==> config.mk <==
export PLATFORM = ihp-sg13g2
export DESIGN_NAME = arm_fetch
export DESIGN_NICKNAME = d
export VERILOG_FILES = /design/src/rtl/arm_fetch.sv
export SDC_FILE = /design/constraint.sdc
export NUM_CORES = 1
export LEC_CHECK = 0
export BUFFER_PORTS_ARGS = -buffer_cell sg13g2_buf_2
export CAP_MARGIN = 10
export CORE_ASPECT_RATIO = 2
export CORE_UTILIZATION = 35
export DETAILED_ROUTE_END_ITERATION = 10
export MAX_ROUTING_LAYER = Metal4
export PLACE_DENSITY = 0.61
export SYNTH_ARGS = -nofsm -noshare
export SYNTH_HDL_FRONTEND = slang
export SYNTH_SLANG_ARGS = --single-unit
==> constraint.sdc <==
create_clock -name clk -period 4.7 [get_ports clk]
set_input_delay 0.94 -clock clk [delete_from_list [all_inputs] [get_ports clk]]
set_output_delay 0.94 -clock clk [all_outputs]
set_load 0.02 [all_outputs]
==> src/rtl/arm_fetch.sv <==
// Instruction fetch stage for arm_core: single-outstanding memory requests
// feeding an in-order {addr, data} prefetch FIFO, with redirect/flush support.
module arm_fetch #(
    parameter logic [29:0] RESET_VECTOR = 30'h0,
    parameter int          DEPTH        = 2
) (
    input  logic        clk,
    input  logic        rst,
    input  logic        halt,
    input  logic        redirect,
    input  logic [29:0] redirect_addr,
    input  logic        inst_ready,
    output logic        inst_valid,
    output logic [31:0] inst,
    output logic [29:0] inst_addr,
    output logic        imem_req,
    output logic [29:0] imem_addr,
    input  logic        imem_ack,
    input  logic [31:0] imem_data
);

    localparam int PW = $clog2(DEPTH);
    localparam int CW = $clog2(DEPTH) + 1;
    localparam logic [CW-1:0] FULL = CW'(DEPTH);

    typedef enum logic {
        RUN   = 1'b0,
        DRAIN = 1'b1
    } state_t;

    state_t         state;
    logic [29:0]    fetch_pc;
    logic [29:0]    req_addr;
    logic           busy;
    logic [PW-1:0]  head;
    logic [PW-1:0]  tail;
    logic [CW-1:0]  count;
    logic [29:0]    fifo_addr [DEPTH];
    logic [31:0]    fifo_data [DEPTH];

    logic space;
    logic ack;
    logic pop;
    logic push;

    // Handshakes: a memory request completes on imem_req && imem_ack and is held
    // stable until then; an instruction transfers on inst_valid && inst_ready.
    assign space      = (count < FULL);
    assign imem_req   = !rst && (busy || (state == RUN && !halt && space));
    assign imem_addr  = busy ? req_addr : fetch_pc;
    assign ack        = imem_req && imem_ack;
    assign inst_valid = (count != '0);
    assign pop        = inst_valid && inst_ready;
    assign push       = ack && (state == RUN) && !redirect;
    assign inst       = fifo_data[head];
    assign inst_addr  = fifo_addr[head];

    always_ff @(posedge clk or posedge rst) begin
        if (rst) begin
            state    <= RUN;
            fetch_pc <= RESET_VECTOR;
            req_addr <= '0;
            busy     <= 1'b0;
            head     <= '0;
            tail     <= '0;
            count    <= '0;
            for (int i = 0; i < DEPTH; i++) begin
                fifo_addr[i] <= '0;
                fifo_data[i] <= '0;
            end
        end else begin
            busy <= imem_req && !imem_ack;
            if (imem_req && !busy) begin
                req_addr <= fetch_pc;
            end

            if (redirect) begin
                // A request that is still open must finish before the new stream starts.
                fetch_pc <= redirect_addr;
                head     <= '0;
                tail     <= '0;
                count    <= '0;
                state    <= (imem_req && !imem_ack) ? DRAIN : RUN;
            end else begin
                if (ack) begin
                    if (state == RUN) begin
                        fetch_pc <= fetch_pc + 30'd1;
                    end
                    state <= RUN;
                end
                if (push) begin
                    fifo_addr[tail] <= imem_addr;
                    fifo_data[tail] <= imem_data;
                    tail            <= tail + 1'b1;
                end
                if (pop) begin
                    head <= head + 1'b1;
                end
                if (push && !pop) begin
                    count <= count + 1'b1;
                end else if (pop && !push) begin
                    count <= count - 1'b1;
                end
            end
        end
    end

endmodule

==> impl_results.md, run 1 <==
* Final critical-path share of the clock period at 57.15%
* Max Slew Vio Count at 0
* Register area share after synthesis at 57.52%
* Unrepaired setup endpoints after global routing: no
* Hold Crit Class: reg2reg
* R2r startpoint: busy
* Required time of the critical path at 3.76 ns
* Worst Path Arrival at 1.75 ns
* CTS sink cnt at 190
* Final min period at 2.686 ns
* Avg Cell Area, Syn at 24.41 sq um
* Gpl congestion at 0.6107
* Yosys top cell area share at 57.52%
* Setup_tns at 0 ns
* Commonest non-fill, non-tap cells in the layout: mux2_1 (246), dfrbpq_1 (190), buf_2 (161)
* Avg WL per Cell at 32.85 um
* R2R Path End: fifo_data[7]
* Share of cells above drive strength 1 at 23.84%
* Achievable Freq at 0.3723 GHz
* DIE AREA at 63,430 sq um
* Final instance area at 19,820 sq um
* Worst path buffer plus inverter count at 4
* Reg clk slew, reported paths at 0.02 ns
* First-pass GRT wire length at 44.86 mm
* Synth warnings at 1
* Metal4 Track Usage GR at 0.006743%
* Max-fanout violation count at 1
* # Post-CTS Setup Buffers at 0
* CTS H-tree depth at 5
* GRT Metal2 Usage at 15.45%
* WHS Path Cells at 1
* Num CTS Buffers at 49
* Core Region at 45,870 sq um
* Initial antenna violation count at 0
* Root Buffer Master: buf_16
* Drt first-iter violations at 177
* Crit-path cells: buf_1 -> buf_1 -> buf_1 -> mux2_1 -> buf_2
* Post-CTS sizing at 0
* Hold endpoint: fifo_data[58]
* Worst skew pair latency at 0.30 ns
* Worst Setup Start Kind: flop
* Slowest stage delay, CP at 0.30 ns
* Worst VDD drop at 2.035 mV
* Syn nets at 731
* Clock buffer depth at 3
* Metal4 Wirelength at 160 um
* Cell variety after synth at 29
* CTS tree: done
* Port Buf Inserts at 161
* R2R Setup Slk at 2.34 ns
* Starting Density at 35.28%
* Relative slew slack at 83.02%
* Metal3 routed WL at 13.48 mm
* Cell taking the most area after synthesis: dfrbpq_1
* CP top delay family: buffers and inverters
* Metal3 usage at 10.13%
* Synth Flop Type: dfrbpq_1
* Hold buffers post-CTS at 0
* Synth Register Bits at 190
* DP HPWL at 23.18 mm
* Fin. Hold Viols at 0
* CP most frequent cell: buf_1
* Post-Synthesis Cells at 663
* Final ANT Viol Nets at 0
* CP max FO at 8
* Outcome: finished with violations
* Ports at 162
* Pleak at 1786 nW
* Top cells by area, synth: dfrbpq_1 (58%), mux2_1 (28%), xor2_1 (2.5%)
* Setup Viol. Count Final at 0
* CP endpoint kind: output pin
* GRT Max-Usage Layer: Metal2
* Slew of the pin with the lowest slew margin at 0.4256 ns
* Clock skew at 0.008890 ns
* Most common cell after layout, fill and taps aside: mux2_1
* Mapped Area at 16,180 sq um
* Placed Instance Area at 17,590 sq um
* Vias per inst at 6.017
* Die Y at 339.1 um
* Layout area overhead at 22.50%
* Tot GR Track Use at 8.637%
* Row cnt at 80
* Via count at 5,451
* Critical Path Slowest Stage Cell: dfrbpq_1
* Antenna diodes at 0
* Max_cap viols at 0
* Largest net degree at the start of global routing at 17
* PnR Total Power at 0.005589 W
* Vias in the first global route at 6,223
* Pre-antenna DRT Iters at 4
* Kind of critical path: reg2out
* Overall die width at 187.0 um
* DRC Markers at 0
* Post-Route WL at 29.76 mm
* Failing checks: fanout limit
* P per Cell Area at 281.9 nW/um^2
* FF-to-FF path depth at 8
* Total gr overflow at 0
* Post-layout nets at 974
* HP Start: fifo_data[58]
* Tap Count at 0
* DRT Metal2 WL at 16.12 mm
## cell type report
type	instances	area, sq um
Fill cell	2626	26040
Sequential cell	190	9308
Multi-Input combinational cell	417	6198
Clock buffer	49	2223
Timing Repair Buffer	243	2056
Inverter	5	29.03
Clock inverter	2	10.89
## worst reg2reg max path, stage delays in order (launching register included)
cell	delay (ns)
dfrbpq_1	0.30
buf_1	0.25
nor2_1	0.16
nor3_1	0.36
nand3b_1	0.36
buf_1	0.21
buf_1	0.19
buf_1	0.22
mux2_1	0.18
## sequential cells by signal, summed over array words and instances (netlist names)
name,flops
fifo_data,64
tail,1
req_addr,30
state,1
count,2
fetch_pc,30
head,1
busy,1
fifo_addr,60
## layer usage
layer	vias to the layer above	share of wire (%)
Metal1	2981	-
Metal2	2452	54
Metal3	18	45
Metal4	0	0.54
Metal5	-	0
## power breakdown
group | total, W | internal [W] | switching, W
Sequential | 0.00274 | 0.00262 | 0.000120
Combinational | 0.000753 | 0.000406 | 0.000346
Clock | 0.00209 | 0.00151 | 0.000582
Total | 0.00559 | 0.00454 | 0.00105
## synthesized netlist by cell type (all sizes together), types with 2 or more instances
cell type	count
mux2	246
dfrbpq	190
buf	51
nand2	41
o21ai	33
xor2	28
nand3	15
nand4	13
nor2	9
and2	6
xnor2	6
inv	5
nor3	4
nor4	4
a21oi	2
and3	2
and4	2
or2	2
## cells by family after synthesis
group	after synthesis	share of synthesized area (%)
buffers and inverters	56	4.182
muxes	246	27.58
AOI/OAI and AO/OA	35	1.962
DFF	190	57.52
and+or+nand+nor	102	5.707
xor gates and xnor gates	34	3.050
## metrics by stage
| step | hold WS, ns | instances | utilization (%) | setup WS [ns] |
|---|---|---|---|---|
| 2_1_floorplan | 0.2986 | 663 | - | 0.9528 |
| 3_3_place_gp | 0.3050 | 855 | 38.35 | 1.947 |
| 3_5_place_dp | 0.3092 | 855 | 38.35 | 1.874 |
| 4_1_cts | 0.3161 | 906 | 43.22 | 1.952 |
| 5_1_grt | 0.3187 | 906 | 43.22 | 1.817 |
| 6_report | 0.3122 | 906 | 43.22 | 2.014 |
## worst max path at each step
| stage | from | to | slack (ns) | cells past startpoint |
|---|---|---|---|---|
| 6_report | busy | imem_addr[14] | 2.01 | 5 |
| 5_1_grt | busy | imem_addr[26] | 1.82 | 6 |
| 4_1_cts | busy | imem_addr[14] | 1.95 | 5 |
| 3_5_place_dp | rst | fifo_data[3] | 1.87 | 9 |
| 3_3_place_gp | rst | fifo_data[6] | 1.95 | 9 |
| 2_1_floorplan | rst | imem_req | 0.95 | 3 |
Note: power is estimated with default switching activity, not from simulation.
==> run 2: changes to the inputs <==
ABC_AREA = 1   (was unset)
clock period = 2.6 ns   (was 4.7 ns; I/O delays follow)
==> impl_results.md, run 2 <==
* Outcome: finished with violations
* Failing checks: fanout limit
* Worst Path Arrival at 2.65 ns
* Ports at 162
* Yosys top cell area share at 58.01%
* Core Region at 45,010 sq um
* CTS sink cnt at 190
* Worst Setup Start Kind: flop
* FILL cells at 2,684
* CP max FO at 5
* Row cnt at 79
* Pre-antenna DRT Iters at 5
* Avg Cell Area, Syn at 16.87 sq um
* First-pass GRT wire length at 50.23 mm
* Max-fanout violation count at 1
* Post-layout nets at 1,318
* DIE AREA at 62,970 sq um
* Critical Path Source: fetch_pc[2]
* Die Y at 337.8 um
* Final critical-path share of the clock period at 95.03%
* Gpl congestion at 0.6104
* Root Buffer Master: buf_16
* Max_cap viols at 0
* Port Buf Inserts at 161
* Most common cell after layout, fill and taps aside: dfrbpq_1
* Relative slew slack at 84.88%
* Overall die width at 186.4 um
* Synth top cells by count: dfrbpq_1 (190), nand2_1 (161), o21ai_1 (146)
* Initial antenna violation count at 0
* CP top delay family: simple AND/OR/NAND/NOR gates
* Final Instance Count excl. Fillers at 1,250
* Worst VDD drop at 12.81 mV
* CTS tree: done
* Required time of the critical path at 2.78 ns
* Clock skew at 0.01409 ns
* Antenna diodes at 0
* Via count at 7,314
* Slowest stage delay, CP at 0.20 ns
* Vias in the first global route at 7,537
* Biggest regs: fifo_data x64, fifo_addr x60
* Tap Count at 0
* Post-Route WL at 33.14 mm
* Top cells by area, synth: dfrbpq_1 (58%), o21ai_1 (8.3%), nand2_1 (7.3%)
* Synth Flop Type: dfrbpq_1
* DRC Markers at 0
* Tot GR Track Use at 9.656%
* Largest net degree at the start of global routing at 17
* Reg clk slew, reported paths at 0.02 ns
* Final min period at 2.471 ns
* Post-Synthesis Cells at 951
* Kind of critical path: reg2reg
* Hold buffers post-CTS at 0
* Syn nets at 1,019
* HP Start: req_addr[0]
* Unrepaired setup endpoints after global routing: yes
* CTS H-tree depth at 5
* Register area share after synthesis at 58.01%
* Worst path buffer plus inverter count at 3
* CP most frequent cell: nor3_2
* Cell variety after synth at 24
* CP endpoint kind: flop
* Hold Crit Class: reg2reg
* Synth warnings at 1
* Layout area overhead at 27.25%
* Avg WL per Cell at 26.51 um
* Total gr overflow at 0
* Placed insts at 1,186
* Num CTS Buffers at 49
* Largest register FFs at 64
* Cell taking the most area after synthesis: dfrbpq_1
* Commonest non-fill, non-tap cells in the layout: dfrbpq_1 (188), buf_2 (167), nand2_1 (161)
* Pleak at 1671 nW
* Vias per inst at 5.851
* Synth Register Bits at 190
* Slew of the pin with the lowest slew margin at 0.3791 ns
* Crit-path cells: nand3_1 -> nor3_2 -> nand4_1 -> buf_4 -> nor3_2 -> nand4_1 -> nor3_2 -> nand4_1 -> nor3_2 -> nand4_1 -> buf_2 -> nor3_2 -> buf_8 -> nand3_1 -> nand2_1 -> nand3_1 -> nand2_1 -> nand2_2
* DP HPWL at 26.06 mm
* Drt first-iter violations at 346
* Biggest register: fifo_data
* Worst skew pair latency at 0.30 ns
* Mapped Area at 16,050 sq um
* P per Cell Area at 541.2 nW/um^2
* Achievable Freq at 0.4047 GHz
* Most common cell in the netlist: dfrbpq_1
* Setup Viol. Count Final at 0
* Clock buffer depth at 3
* Max Slew Vio Count at 0
* R2r startpoint: fetch_pc[2]
* Share of cells above drive strength 1 at 18.40%
* Critical Path Slowest Stage Cell: nand4_1
* Fin. Hold Viols at 0
* Final ANT Viol Nets at 0
* Final hold slack at 0.2840 ns
* Starting Density at 35.65%
run 2: changes by cell type after synthesis, sizes merged, moves of 10 or more:
cell | before | now
mux2 | 246 | 62
xor2 | 28 | 1
buf | 51 | 61
o21ai | 33 | 146
a21oi | 2 | 70
nor2 | 9 | 80
nand2 | 41 | 163
inv | 5 | 104
a22oi | 0 | 22
run 2: final timing paths:
check	to	slack (ns)	cells after the start
setup / recovery	fetch_pc[29]	0.13	18
setup reg to reg	fetch_pc[29]	0.13	18
hold / removal	req_addr[0]	0.28	2
min in group asynchronous	fetch_pc[18]	0.45	2
max in group asynchronous	fifo_addr[3]	0.99	7
hold reg to reg	req_addr[0]	0.28	2
run 2: worst min-delay path: cells and delay by family, from the launching register on:
kind	cells	cell delay, ns
AOI/OAI and AO/OA	1	0.04
DFF	1	0.17
and+or+nand+nor	1	0.04
run 2: layer usage:
layer	GRT usage, %	wire, um	vias up
Metal1	-	-	3896
Metal3	10.72	14170	62
Metal5	-	0	-
Metal2	17.99	18680	3356
Metal4	0.006920	291	0
run 2: layout make-up:
class	count	area (sq um)	area share (%)
inverter	104	580.6	2.843
timing repair buffer	309	2586	12.66
sequential	190	9312	45.60
clock buffer	49	2223	10.88
multi-input combinational	596	5708	27.95
clock inverter	2	10.89	0.05331
run 2: cells by family (layout without fill, tap and decap cells):
logic type             count (synthesis)  in the layout  synth area share, %
flip-flops                           190            190                58.01
buffers and inverters                165            464                6.423
XOR/XNOR                              11             11               0.9951
AO/OA/AOI/OAI                        241            241                13.95
multiplexers                          62             62                7.011
AND/OR/NAND/NOR                      282            282                13.61
run 2: metrics by stage:
step | setup TNS, ns | setup WS, ns | util, % | area, sq um | power, W
global placement | -0.006415 | -0.006415 | 40.12 | 18060 | 0.007278
floorplan | 0 | 0.1146 | - | 16060 | 0.006486
global route | -0.3357 | -0.09945 | 45.37 | 20420 | 0.01150
finish | 0 | 0.1292 | 45.37 | 20420 | 0.01105
CTS | 0 | 0.02680 | 45.19 | 20340 | 0.01114
detailed placement | -0.1718 | -0.07450 | 40.13 | 18060 | 0.007324
run 2: repair_timing:
item / CTS / global route
pin swaps: 3 / 10
setup endpoints to repair: 4 / 7
resized for setup: 0 / 2
setup buffers: 3 / 10
run 2: where the power goes:
part | internal [W] | total, W | switching [W]
clock | 0.00273 | 0.00379 | 0.00106
combinational | 0.000810 | 0.00197 | 0.00116
sequential | 0.00506 | 0.00529 | 0.000226
total | 0.00860 | 0.0111 | 0.00245
==> run 3: changes to the inputs <==
CORE_ASPECT_RATIO = 0.8   (was 2)
==> impl_results.md, run 3 (same netlist as run 2, synthesis figures left out) <==
* Required time of the critical path at 2.85 ns
* Antenna diodes at 0
* DP HPWL at 26.45 mm
* Tot GR Track Use at 9.981%
* Failing checks: fanout limit
* CP endpoint kind: flop
* Slew of the pin with the lowest slew margin at 0.3017 ns
* Final ANT Viol Nets at 0
* Slowest stage delay, CP at 0.22 ns
* Most common cell after layout, fill and taps aside: dfrbpq_1
* Biggest register: fifo_data
* Kind of critical path: reg2reg
* Hold Crit Class: reg2reg
* Worst Path Arrival at 2.69 ns
* Num CTS Buffers at 49
* Outcome: finished with violations
* Die Y at 226.5 um
* Reg clk slew, reported paths at 0.03 ns
* Largest register FFs at 64
* Relative slew slack at 87.97%
* Achievable Freq at 0.4099 GHz
* Initial antenna violation count at 0
* Max-fanout violation count at 1
* CP top delay family: simple AND/OR/NAND/NOR gates
* Worst VDD drop at 17.37 mV
* Avg WL per Cell at 27.44 um
* Metal3 routed WL at 15.99 mm
* Biggest regs: fifo_data x64, fifo_addr x60
* FF-to-FF path depth at 16
* Setup Viol. Count Final at 0
* First-pass GRT wire length at 52.99 mm
* CP max FO at 6
* Clock skew at 0.006088 ns
* Starting Density at 35.52%
* DIE AREA at 62,150 sq um
* CP most frequent cell: nor3_2
* PnR Total Power at 0.009971 W
* Worst path depth at 16
* Share of cells above drive strength 1 at 18.94%
* Final min period at 2.440 ns
* Core Region at 45,180 sq um
* Final Instance Count excl. Fillers at 1,246
* CTS tree: done
* Fin. Hold Viols at 0
* Worst skew pair latency at 0.37 ns
* Via count at 7,298
* Drt first-iter violations at 291
* Worst path buffer plus inverter count at 1
* P per Cell Area at 506.9 nW/um^2
* Layout area overhead at 22.57%
* Vias in the first global route at 7,901
* Post-Route WL at 34.19 mm
* Post-layout nets at 1,314
* Commonest non-fill, non-tap cells in the layout: dfrbpq_1 (187), buf_2 (173), nand2_1 (161)
* CTS sink cnt at 190
* Max_cap viols at 0
* Final critical-path share of the clock period at 93.84%
* Overall die width at 274.4 um
* Placed insts at 1,178
* DRC Markers at 0
* Metal4 Wirelength at 515 um
* Critical Path Slowest Stage Cell: nor3_2
* Crit-path cells: nand3_1 -> nor3_2 -> nand4_1 -> buf_2 -> nor3_2 -> nand4_1 -> nor3_2 -> nand4_1 -> nor3_2 -> nand4_1 -> nor3_2 -> nand3_1 -> nand2_1 -> nand3_1 -> nand2_1 -> nand2_2
* CTS H-tree depth at 5
* Largest net degree at the start of global routing at 17
* Row cnt at 50
* Total gr overflow at 0
* Pleak at 1708 nW
* DRT Metal2 WL at 17.69 mm
* Port Buf Inserts at 161
* Root Buffer Master: buf_8
* Vias per inst at 5.857
* Tap Count at 0
* WHS Path Cells at 2
* Worst Setup Start Kind: flop
* Gpl congestion at 0.6637
* Ports at 162
* Unrepaired setup endpoints after global routing: yes
* Max Slew Vio Count at 0
* Clock buffer depth at 3
* Pre-antenna DRT Iters at 4
run 3: cell type report:
type / instances / area [sq um]
Timing Repair Buffer: 305 / 2551
Inverter: 104 / 580.6
Fill cell: 2740 / 25510
Sequential cell: 190 / 9313
Multi-Input combinational cell: 596 / 5708
Clock buffer: 49 / 1504
Clock inverter: 2 / 10.89
run 3: path summary, 6_finish.rpt:
path                                   from       endpoint  slack [ns]
worst min register to register  req_addr[9]    req_addr[9]        0.29
worst max-delay path            fetch_pc[0]   fetch_pc[29]        0.16
worst min-delay path            req_addr[9]    req_addr[9]        0.29
min in group asynchronous               rst  fifo_data[24]        0.39
max in group asynchronous               rst  fifo_addr[55]        0.92
worst max register to register  fetch_pc[0]   fetch_pc[29]        0.16
run 3: where the power goes:
group / switching, W / internal (W)
clock: 0.000900 / 0.00183
sequential: 0.000233 / 0.00506
combinational: 0.00114 / 0.000810
total: 0.00228 / 0.00769
run 3: timing repair:
| action | in CTS | in global routing |
|---|---|---|
| gates resized for setup | 0 | 3 |
| setup buffers | 0 | 17 |
| endpoints found under the setup margin | 0 | 6 |
| hold buffers | 0 | 0 |
run 3: stage by stage:
stage	setup WS [ns]	setup TNS (ns)	utilization [%]	instance area [sq um]	hold slack, ns
after detailed placement	0.1653	0	39.89	18020	0.2816
after CTS	0.1235	0	43.25	19540	0.2654
final	0.1602	0	43.53	19670	0.2873
after global routing	-0.01405	-0.01405	43.53	19670	0.2630
after global placement	0.2258	0	39.89	18020	0.2767
after floorplan	0.1146	0	-	16060	0.2680
run 3: metal layers:
metal	share of wire [%]	GRT usage (%)	up-vias
Metal1	-	-	3880
Metal2	52	16.70	3348
Metal3	47	12.42	70
Metal4	1.5	0.1047	0
Metal5	0	-	-
run 3: worst register-to-register path: stages (launching register included):
cell and delay [ns]:
dfrbpq_2 0.20, nand3_1 0.13, nor3_2 0.14, nand4_1 0.12
buf_2 0.12, nor3_2 0.13, nand4_1 0.19, nor3_2 0.15
nand4_1 0.18, nor3_2 0.18, nand4_1 0.20, nor3_2 0.22
nand3_1 0.15, nand2_1 0.05, nand3_1 0.07, nand2_1 0.06
nand2_2 0.04
